[src/rtl/instr_fetch_queue_pkg.sv]
// Shared types and constants for the instruction fetch queue.
package instr_fetch_queue_pkg;
  localparam int WORD_W = 32;
  localparam int ADDR_W = 32;
  localparam logic [ADDR_W-1:0] RESET_PC_DEFAULT = 32'h0000_0000;

  typedef enum logic [1:0] {S_IDLE, S_REQ, S_DROP} fetch_state_t;

  typedef struct packed {
    logic [WORD_W-1:0] data;
    logic [ADDR_W-1:0] pc;
  } fetch_entry_t;
endpackage

[src/rtl/instr_fetch_queue_fetch_fifo.sv]
// Synchronous prefetch FIFO with clear; head entry is read combinationally.
module fetch_fifo #(
  parameter int DEPTH = 4,
  parameter int W     = 64
) (
  input  logic                       clk,
  input  logic                       rst_n,
  input  logic                       push_i,
  input  logic                       pop_i,
  input  logic                       clear_i,
  input  logic [W-1:0]               din_i,
  output logic [W-1:0]               head_o,
  output logic [$clog2(DEPTH):0]     count_o
);
  localparam int AW = $clog2(DEPTH);

  logic [W-1:0]  mem_q [DEPTH];
  logic [AW-1:0] rd_q, wr_q;
  logic [AW:0]   cnt_q;

  // Storage is intentionally left unreset; only pointers and count carry state.
  always_ff @(posedge clk) begin
    if (push_i && !clear_i) mem_q[wr_q] <= din_i;
  end

  always_ff @(posedge clk or negedge rst_n) begin
    if (!rst_n) begin
      rd_q  <= '0;
      wr_q  <= '0;
      cnt_q <= '0;
    end else if (clear_i) begin
      rd_q  <= '0;
      wr_q  <= '0;
      cnt_q <= '0;
    end else begin
      if (push_i) wr_q <= wr_q + 1'b1;
      if (pop_i)  rd_q <= rd_q + 1'b1;
      cnt_q <= cnt_q + (AW+1)'(push_i) - (AW+1)'(pop_i);
    end
  end

  assign head_o  = mem_q[rd_q];
  assign count_o = cnt_q;
endmodule

[src/rtl/instr_fetch_queue.sv]
// Instruction fetch front end: single-outstanding memory request FSM feeding a
// prefetch FIFO, with redirect flush and discard of in-flight data.
module instr_fetch_queue
  import instr_fetch_queue_pkg::*;
#(
  parameter int                DEPTH    = 4,
  parameter logic [ADDR_W-1:0] RESET_PC = RESET_PC_DEFAULT
) (
  input  logic                    clk,
  input  logic                    rst,
  output logic                    imem_req,
  output logic [ADDR_W-1:0]       imem_addr,
  input  logic                    imem_ack,
  input  logic [WORD_W-1:0]       imem_rdata,
  input  logic                    redirect_valid,
  input  logic [ADDR_W-1:0]       redirect_pc,
  output logic                    inst_valid,
  output logic [WORD_W-1:0]       inst,
  output logic [ADDR_W-1:0]       inst_pc,
  input  logic                    inst_ready,
  output logic [$clog2(DEPTH):0]  count
);
  localparam int CW = $clog2(DEPTH) + 1;

  fetch_state_t      state_q, state_d;
  logic [ADDR_W-1:0] fetch_pc_q, fetch_pc_d;
  logic [ADDR_W-1:0] addr_q, addr_d;
  logic              run_q;
  logic              ack, push, pop, room_now, room_after_push;
  logic [ADDR_W-1:0] redir_pc;
  fetch_entry_t      wr_entry, head;

  assign imem_req  = (state_q != S_IDLE);
  assign imem_addr = addr_q;
  assign ack       = imem_ack & imem_req;
  assign push      = ack & (state_q == S_REQ) & ~redirect_valid;
  assign pop       = inst_valid & inst_ready & ~redirect_valid;
  assign redir_pc  = redirect_pc & ~ADDR_W'(3);

  // Space rule: the next ack must always find a free slot.
  assign room_now        = count < CW'(DEPTH);
  assign room_after_push = (count + CW'(1)) < CW'(DEPTH);

  always_comb begin
    state_d    = state_q;
    fetch_pc_d = fetch_pc_q;
    addr_d     = addr_q;
    unique case (state_q)
      S_IDLE: begin
        if (redirect_valid) begin
          state_d    = S_REQ;
          fetch_pc_d = redir_pc;
          addr_d     = redir_pc;
        end else if (run_q && room_now) begin
          state_d = S_REQ;
          addr_d  = fetch_pc_q;
        end
      end
      S_REQ: begin
        if (redirect_valid) begin
          fetch_pc_d = redir_pc;
          if (ack) addr_d = redir_pc;
          else     state_d = S_DROP;
        end else if (ack) begin
          fetch_pc_d = addr_q + ADDR_W'(4);
          if (room_after_push) addr_d = addr_q + ADDR_W'(4);
          else                 state_d = S_IDLE;
        end
      end
      S_DROP: begin
        if (redirect_valid) begin
          fetch_pc_d = redir_pc;
          if (ack) begin
            state_d = S_REQ;
            addr_d  = redir_pc;
          end
        end else if (ack) begin
          if (room_now) begin
            state_d = S_REQ;
            addr_d  = fetch_pc_q;
          end else begin
            state_d = S_IDLE;
          end
        end
      end
      default: state_d = S_IDLE;
    endcase
  end

  // run_q holds off the first fetch one cycle so release is seen synchronously.
  always_ff @(posedge clk or negedge rst) begin
    if (!rst) begin
      state_q    <= S_IDLE;
      fetch_pc_q <= RESET_PC;
      addr_q     <= RESET_PC;
      run_q      <= 1'b0;
    end else begin
      state_q    <= state_d;
      fetch_pc_q <= fetch_pc_d;
      addr_q     <= addr_d;
      run_q      <= 1'b1;
    end
  end

  assign wr_entry = '{data: imem_rdata, pc: addr_q};

  fetch_fifo #(.DEPTH(DEPTH), .W($bits(fetch_entry_t))) u_fifo (
    .clk     (clk),
    .rst_n   (rst),
    .push_i  (push),
    .pop_i   (pop),
    .clear_i (redirect_valid),
    .din_i   (wr_entry),
    .head_o  (head),
    .count_o (count)
  );

  assign inst_valid = (count != '0);
  assign inst       = head.data;
  assign inst_pc    = head.pc;
endmodule

[config.mk]
export PLATFORM = asap7
export DESIGN_NAME = instr_fetch_queue
export DESIGN_NICKNAME = d
export VERILOG_FILES = /design/src/rtl/instr_fetch_queue_pkg.sv /design/src/rtl/instr_fetch_queue_fetch_fifo.sv /design/src/rtl/instr_fetch_queue.sv
export SDC_FILE = /design/constraint.sdc
export NUM_CORES = 1
export LEC_CHECK = 0
export ABC_AREA = 1
export BUFFER_PORTS_ARGS = -buffer_cell BUFx2_ASAP7_75t_R
export CORE_UTILIZATION = 29
export CORNER = BC
export CTS_CLUSTER_SIZE = 30
export DETAILED_ROUTE_END_ITERATION = 10
export MAX_ROUTING_LAYER = M5
export PLACE_DENSITY = 0.58
export SLEW_MARGIN = 20
export SYNTH_ARGS = -nofsm -noshare
export SYNTH_HDL_FRONTEND = slang
export SYNTH_HIERARCHICAL = 1
export SYNTH_MINIMUM_KEEP_SIZE = 0
export SYNTH_SLANG_ARGS = --single-unit
[constraint.sdc]
# times in ps, capacitances in fF
create_clock -name clk -period 590 [get_ports clk]
set_input_delay 29.5 -clock clk [delete_from_list [all_inputs] [get_ports clk]]
set_output_delay 29.5 -clock clk [all_outputs]
set_load 3 [all_outputs]
==> impl_metrics.env, run 1 <==
export IMPL_synth_most_common_cell="OAI21x1"
export IMPL_rsz0062_at_grt="no"
export IMPL_cts_inserted_buffers=21
export IMPL_vias_per_cell=6.85
export IMPL_critPathLaunch="state_q[1]"
export IMPL_critPathMostFrequentCell="OAI21x1"
export IMPL_port_buffers=167
export IMPL_reg2reg_from="state_q[1]"
export IMPL_io_pins=170
export IMPL_totalNegativeSetupSlack_ps=0
export IMPL_outcome="complete, no violations"
export IMPL_fmax_mhz=2470
export IMPL_worst_r2r_cell_count=10
export IMPL_capturing_element_type_of_the_critical_path="register"
export IMPL_worst_hold_path_type="in2reg"
export IMPL_hold_path_depth=5
export IMPL_cts_root_buffer_cell="BUFx8"
export IMPL_rrSetupSlack_ps=185
export IMPL_cp_data_required_time_ps=644
export IMPL_cell_count_after_synthesis=2319
export IMPL_total_count_of_hold_check_failures_in_the_final_report=0
export IMPL_async_reset_ff_frac=0.224
export IMPL_cts_htree_levels=1
export IMPL_cts_tree="built"
export IMPL_core_area_um2=1020
export IMPL_number_of_design_rule_violations_left_after_detail_routing=0
export IMPL_timing_max_cap_violations=0
export IMPL_worst_hold_startpoint="imem_rdata[1]"
export IMPL_groute_usage_overall=0.0926
export IMPL_fill_cells=4826
export IMPL_synth_top_area_cells="DFFHQNx1 25%, OAI21x1 15%, DFFASRHQNx1 9.4%, NOR2x1 8.6%, AOI21x1 6.4%"
export IMPL_cell_by_cell_listing_of_the_critical_path="NAND2x2 > NOR2x2 > BUFx3 > NAND2x2 > OAI21x1 > NOR2x1 > NAND2x1 > INVx1 > OAI21x1 > OAI21x1"
export IMPL_r2r_end="imem_addr[30]"
export IMPL_antenna_diode_count=0
export IMPL_insertion_delay_ps=73
export IMPL_crit_path_max_fanout=43
export IMPL_drt_antenna_violating_nets=0
export IMPL_period_utilization=0.686
export IMPL_timing_worst_slew_pin_value_ps=226
export IMPL_synth_top_area_frac=0.250
export IMPL_grt_first_pass_wirelength_um=10500
export IMPL_finalNetCount=2715
export IMPL_worstSetupPathType="reg2reg"
export IMPL_synth_common_cells="384 x OAI21x1, 341 x INVx1, 294 x NOR2x1, 256 x DFFHQNx1, 165 x AOI21x1"
export IMPL_total_leakage_power_nw=181
export IMPL_largest_net_degree_at_the_start_of_global_routing=83
export IMPL_drv_slew=0
export IMPL_place_congestion=0.587
export IMPL_post_synthesis_sequential_area_ratio=0.344
export IMPL_irDropWorstVdd_mv=5.57
export IMPL_timing_critical_path_arrival_ps=459
export IMPL_drt_first_iter_violations=201
export IMPL_yosys_area_top_type="DFFHQNx1"
export IMPL_timing_critical_path_from_type="register"
export IMPL_placementRows=118
export IMPL_crit_buf_inv=2
export IMPL_synth_area_um2=299
export IMPL_area_growth_synth_to_final_pct=12.1
export IMPL_drt_total_wl_um=6910
export IMPL_powerDensity_nw_per_um2=13600
export IMPL_timing_critical_path_max_delay_family="buffers and inverters"
export IMPL_drt_pass1_iter_count=4
export IMPL_post_synth_cell_area_avg_um2=0.129
export IMPL_fin_crit_ps=405
export IMPL_number_of_register_bits_inferred_by_synthesis=330
export IMPL_grt_ovfl_total=0
export IMPL_cp_slowest_cell="INVx1"
export IMPL_ys_dominant_reg_cell="DFFHQNx1"
export IMPL_timing_slew_headroom=0.292
export IMPL_starting_utilization_of_the_core_area=0.293
export IMPL_critical_path_cell_count=10
export IMPL_final_setup_viol_count=0
export IMPL_route_vias_total=20300
export IMPL_ys_types=36
export IMPL_grt_pass1_vias=18700
export IMPL_dieHeight_um=34.1
export IMPL_yosys_warnings=33
export IMPL_cts_sinks=330
export IMPL_detailedPlacementHpwl_um=4460
export IMPL_cts_reportedPaths_clkPinSlew_ps=15
export IMPL_critPathMaxStageDelay_ps=88
export IMPL_finalClockSkew_ps=7.96
export IMPL_hold_path_endpoint="u_fifo/mem_q[1][33]"
export IMPL_cts_path_max_buffers=3
export IMPL_finish_utilization=0.328
export IMPL_post_route_cells_drive_above_1_share=0.200
export IMPL_die_area_um2=1160
export IMPL_wl_per_cell_um=2.34
export IMPL_die_x_um=34.1
worst max path at each step:
stage,slack (ps),end
6_report,185,imem_addr[30]
5_1_grt,172,imem_addr[28]
4_1_cts,195,imem_addr[30]
3_5_place_dp,200,imem_addr[20]
3_3_place_gp,199,imem_addr[29]
2_1_floorplan,301,u_fifo/mem_q[3][32]
report_power, final:
| part | switching, mW | internal [mW] |
|---|---|---|
| Combinational | 1.49 | 0.860 |
| Clock | 0.339 | 0.411 |
| Sequential | 0.184 | 1.29 |
cells by family after synthesis:
| kind of cell | Yosys count | share of synthesized area |
|---|---|---|
| AO/OA/AOI/OAI | 820 | 0.322 |
| XOR/XNOR | 13 | 0.00698 |
| adder cells (fa/ha/maj) | 1 | 0.000683 |
| buffers and inverters | 523 | 0.106 |
| flip-flops | 330 | 0.344 |
| other | 2 | 0.000293 |
| AND/OR/NAND/NOR | 630 | 0.221 |
registers in the layout, indices dropped and copies added, names as in the netlist:
name            flops
state_q             2
run_q               1
u_fifo/mem_q      256
u_fifo/wr_q         2
imem_addr          32
fetch_pc_q         32
u_fifo/rd_q         2
u_fifo/count_o      3
cell usage in the layout (no fill, tap or decap), types with 2 or more instances in the layout:
| cell | synthesis | final |
|---|---|---|
| INVx2 | 3 | 3 |
| BUFx12 | 0 | 2 |
| XOR2x2 | 12 | 12 |
| BUFx4f | 19 | 2 |
| NAND2x2 | 8 | 10 |
| AO32x1 | 4 | 4 |
| AO21x1 | 142 | 142 |
| DFFHQNx1 | 256 | 256 |
| NOR3x1 | 65 | 65 |
| AOI21x1 | 165 | 165 |
| BUFx6f | 24 | 15 |
| AND3x1 | 13 | 13 |
| NOR2x2 | 2 | 3 |
| INVx5 | 0 | 2 |
| BUFx8 | 0 | 3 |
| TIEHIx1 | 2 | 75 |
| AOI22x1 | 20 | 20 |
| NOR2x1 | 294 | 293 |
| AND2x2 | 24 | 24 |
| OA21x2 | 24 | 24 |
| DFFASRHQNx1 | 74 | 74 |
| OAI21x1 | 384 | 384 |
| OR2x2 | 3 | 3 |
| OA22x2 | 5 | 5 |
| BUFx3 | 61 | 22 |
| BUFx2 | 70 | 368 |
| INVx1 | 341 | 340 |
| INVx3 | 4 | 9 |
| AOI211x1 | 65 | 65 |
| NAND2x1 | 143 | 141 |
| BUFx16f | 0 | 18 |
| BUFx24 | 0 | 3 |
| OAI22x1 | 10 | 10 |
| OR4x1 | 2 | 2 |
| NAND3x1 | 74 | 74 |
area by class of cell:
cell class                      instances  area (um^2)  share of cell area
Timing Repair Buffer                  405         30.9              0.0924
Inverter                              348         15.4              0.0460
Multi-Input combinational cell       1464          164               0.491
Clock buffer                           28         8.31              0.0248
Tie cell                               75         3.28             0.00980
Clock inverter                          9         1.22             0.00366
Tap cell                              296         8.63              0.0258
Sequential cell                       330          103               0.307
stage by stage:
stage	setup WS (ps)	cell area [um^2]	cells	hold WS, ps	total power [mW]
after floorplan	301	302	2392	12.6	3.43
after global placement	199	311	2717	39.4	3.82
after detailed placement	200	311	2717	39.4	3.83
after CTS	195	335	2955	0.226	4.61
after global routing	172	335	2955	0.890	4.75
final	185	335	2955	4.65	4.57
worst min-delay path: cells and delay by family:
kind | cells | cell delay, ps
AOI/OAI and AO/OA | 1 | 7
buffers and inverters | 4 | 49
timing repair:
item	in CTS	in global routing
endpoints found under the setup margin	0	0
hold buffers	201	0
setup buffers	0	0
gates resized for setup	0	0
endpoints found under the hold margin	224	0
per-layer routing:
metal	vias up	routed length, um	GRT usage
M1	8108	-	-
M2	11300	3010	0.178
M3	741	3310	0.144
M4	112	475	0.0133
M5	0	119	0.00900
M6	0	0	-
M7	-	0	-
No activity file was read; power rests on OpenSTA's default activity.
==> run 2: changes to the inputs <==
- ABC_AREA: 1 -> 0
- clock period: 590 -> 390 ps (I/O delays scaled with it)
==> run 2 against run 1 <==
Power increased by 28%. Cell count decreased by 8.2%. Wire length increased by 5.4%. Die area decreased by 12%. Register-to-register slack got worse by 140 ps. Synthesized cell count decreased by 9.8%. Critical path type unchanged. Cell area decreased by 12%. Critical path depth decreased by 1. Hold slack got worse by 0.59 ps. Clock power increased by 47%. Maximum frequency increased by 19%. Highest routed layer unchanged.
==> impl_metrics.env, run 2 <==
export IMPL_hold_slack_ps=4.05
export IMPL_cts_inserted_buffers=20
export IMPL_cts_tree="built"
export IMPL_most_frequent_standard_cell_in_the_layout_excluding_fill_and_tap_cells="BUFx2"
export IMPL_switchingPower_mw=2.15
export IMPL_cell_by_cell_listing_of_the_critical_path="BUFx3 > INVx1 > AND3x1 > NAND2x1 > INVx2 > BUFx3 > AND4x1 > BUFx2 > AO21x2"
export IMPL_wl_per_cell_um=2.69
export IMPL_post_synthesis_sequential_area_ratio=0.396
export IMPL_timing_critical_path_from_type="register"
export IMPL_worst_hold_path_type="in2reg"
export IMPL_cts_repair_resized=0
export IMPL_core_area_um2=887
export IMPL_die_x_um=31.9
export IMPL_timing_slew_headroom=0.226
export IMPL_period_utilization=0.875
export IMPL_power_share_combinational=0.440
export IMPL_total_leakage_power_nw=174
export IMPL_port_buffers=167
export IMPL_detailedPlacementHpwl_um=4300
export IMPL_fin_crit_ps=341
export IMPL_antenna_diode_count=0
export IMPL_post_synth_cell_area_avg_um2=0.124
export IMPL_yosys_area_top_type="DFFHQNx1"
export IMPL_cp_slowest_cell="AND4x1"
export IMPL_place_congestion=0.591
export IMPL_irDropWorstVdd_mv=5.56
export IMPL_totalNegativeSetupSlack_ps=0
export IMPL_yosys_warnings=33
export IMPL_fmax_mhz=2930
export IMPL_vias_per_cell=7.74
export IMPL_yosys_area_share_adder=0.000787
export IMPL_synth_common_cells="331 x INVx1, 279 x AO21x1, 256 x DFFHQNx1, 169 x AO21x2, 130 x AND4x1"
export IMPL_synth_top_area_frac=0.288
export IMPL_grt_pass1_vias=19100
export IMPL_cts_sinks=330
export IMPL_synth_simple_gate_area_frac=0.203
export IMPL_insertion_delay_ps=70
export IMPL_clockPowerShare=0.188
export IMPL_slack_of_the_critical_path_ps=48.7
export IMPL_grt_ovfl_total=0
export IMPL_powerDensity_nw_per_um2=19900
export IMPL_cp_data_required_time_ps=450
export IMPL_placementRows=110
export IMPL_p_int_mw=3.72
export IMPL_io_pins=170
export IMPL_drt_pass1_iter_count=6
export IMPL_cts_path_max_buffers=3
export IMPL_number_of_register_bits_inferred_by_synthesis=330
export IMPL_post_route_cells_drive_above_1_share=0.345
export IMPL_largest_net_degree_at_the_start_of_global_routing=130
export IMPL_rsz0062_at_grt="no"
export IMPL_layout_cells_most_common_list="393 x BUFx2, 329 x INVx1, 279 x AO21x1, 256 x DFFHQNx1, 169 x AO21x2"
export IMPL_area_growth_synth_to_final_pct=13.3
export IMPL_capturing_element_type_of_the_critical_path="register"
export IMPL_outcome="complete, no violations"
export IMPL_largest_register_ff_count=256
export IMPL_groute_usage_overall=0.109
export IMPL_total_count_of_hold_check_failures_in_the_final_report=0
export IMPL_cts_root_buffer_cell="BUFx8"
export IMPL_cell_count_after_synthesis=2092
export IMPL_netSwitchingFraction=0.366
export IMPL_drt_first_iter_violations=516
export IMPL_critPathMostFrequentCell="BUFx3"
export IMPL_final_setup_viol_count=0
export IMPL_synth_comb_area_leader="compound AO/OA/AOI/OAI gates"
export IMPL_cts_reportedPaths_clkPinSlew_ps=15
export IMPL_synth_most_common_cell="INVx1"
export IMPL_worstSetupPathType="reg2reg"
export IMPL_drv_slew=0
export IMPL_async_reset_ff_frac=0.224
export IMPL_max_flop_register="u_fifo/mem_q"
export IMPL_timing_max_cap_violations=0
export IMPL_drt_antenna_violating_nets=0
export IMPL_drt_total_wl_um=7290
export IMPL_ys_dominant_reg_cell="DFFHQNx1"
export IMPL_synth_area_um2=259
export IMPL_ys_types=49
export IMPL_grt_first_pass_wirelength_um=10800
export IMPL_finalNetCount=2492
export IMPL_synth_top_area_cells="DFFHQNx1 29%, DFFASRHQNx1 11%, AO21x1 9.4%, AO21x2 6.6%, INVx1 5.6%"
export IMPL_timing_worst_slew_pin_value_ps=248
export IMPL_starting_utilization_of_the_core_area=0.293
export IMPL_dieHeight_um=31.9
export IMPL_timing_critical_path_arrival_ps=402
export IMPL_crit_path_max_fanout=78
export IMPL_finalClockSkew_ps=7.06
export IMPL_die_area_um2=1020
export IMPL_dpl_worst_slack_ps=51.1
export IMPL_synth_xor_area_share=0.0156
export IMPL_number_of_design_rule_violations_left_after_detail_routing=0
export IMPL_critPathMaxStageDelay_ps=46
export IMPL_seq_power_share=0.372
export IMPL_cts_htree_levels=1
export IMPL_route_vias_total=21000
export IMPL_synth_compound_gate_area_share=0.259
## run 2: critical path: cells and delay by family, from the launching register on
family	cells	cell delay, ps
buffers and inverters	5	128
AND/OR/NAND/NOR	3	86
flip-flops	1	39
AO/OA/AOI/OAI	1	11
## run 2: power groups by stage
| stage | clock (mW) | combinational (mW) | sequential, mW |
|---|---|---|---|
| after floorplan | 0 | 2.05 | 2.17 |
| after global placement | 0 | 2.49 | 2.22 |
| after detailed placement | 0 | 2.51 | 2.22 |
| after CTS | 1.11 | 2.59 | 2.18 |
| after global routing | 1.15 | 2.69 | 2.20 |
| final | 1.10 | 2.58 | 2.18 |
## run 2: final cells by class
class | instances | area, um^2
Sequential cell | 330 | 103
Fill cell | 4136 | 593
Tie cell | 75 | 3.28
Tap cell | 276 | 8.05
Inverter | 334 | 14.7
Multi-Input combinational cell | 1231 | 124
Clock inverter | 6 | 0.510
Clock buffer | 30 | 8.30
Timing Repair Buffer | 430 | 32.5
## run 2: cell families (layout without fill, tap and decap cells)
family,count (synthesis),after routing
other cells,2,75
fa+ha+maj,1,1
buf+inv,529,800
simple gates,550,550
xor+xnor,25,25
compound gates,655,655
flops,330,330
## run 2: metal layers
metal,up-vias,global-route usage,wire length (um)
M7,-,-,0
M3,1448,0.173,3500
M5,0,0.00988,133
M4,116,0.0234,802
M6,0,-,0
M2,11600,0.198,2850
M1,7808,-,-
## run 2: worst paths after layout
kind,depth (start not counted),startpoint,endpoint,slack [ps]
max,9,state_q[0],u_fifo/mem_q[3][43],49
min,5,redirect_pc[26],fetch_pc_q[26],4
max reg2reg,9,state_q[0],u_fifo/mem_q[3][43],49
min reg2reg,1,u_fifo/mem_q[0][43],u_fifo/mem_q[0][43],36
max in group asynchronous,6,rst,imem_addr[19],333
min in group asynchronous,6,rst,fetch_pc_q[16],13
## run 2: per-stage QoR
| stage | cell area, um^2 | instances | util | total power [mW] |
|---|---|---|---|---|
| 6_report | 294 | 2712 | 0.332 | 5.87 |
| 4_1_cts | 294 | 2711 | 0.331 | 5.88 |
| 3_5_place_dp | 269 | 2451 | 0.303 | 4.74 |
| 3_3_place_gp | 269 | 2451 | 0.303 | 4.71 |
| 2_1_floorplan | 263 | 2165 | - | 4.23 |
| 5_1_grt | 294 | 2712 | 0.332 | 6.04 |
## run 2: timing repair
item | in CTS | in global routing
setup buffers | 0 | 0
endpoints found under the hold margin | 235 | 1
hold buffers | 224 | 1
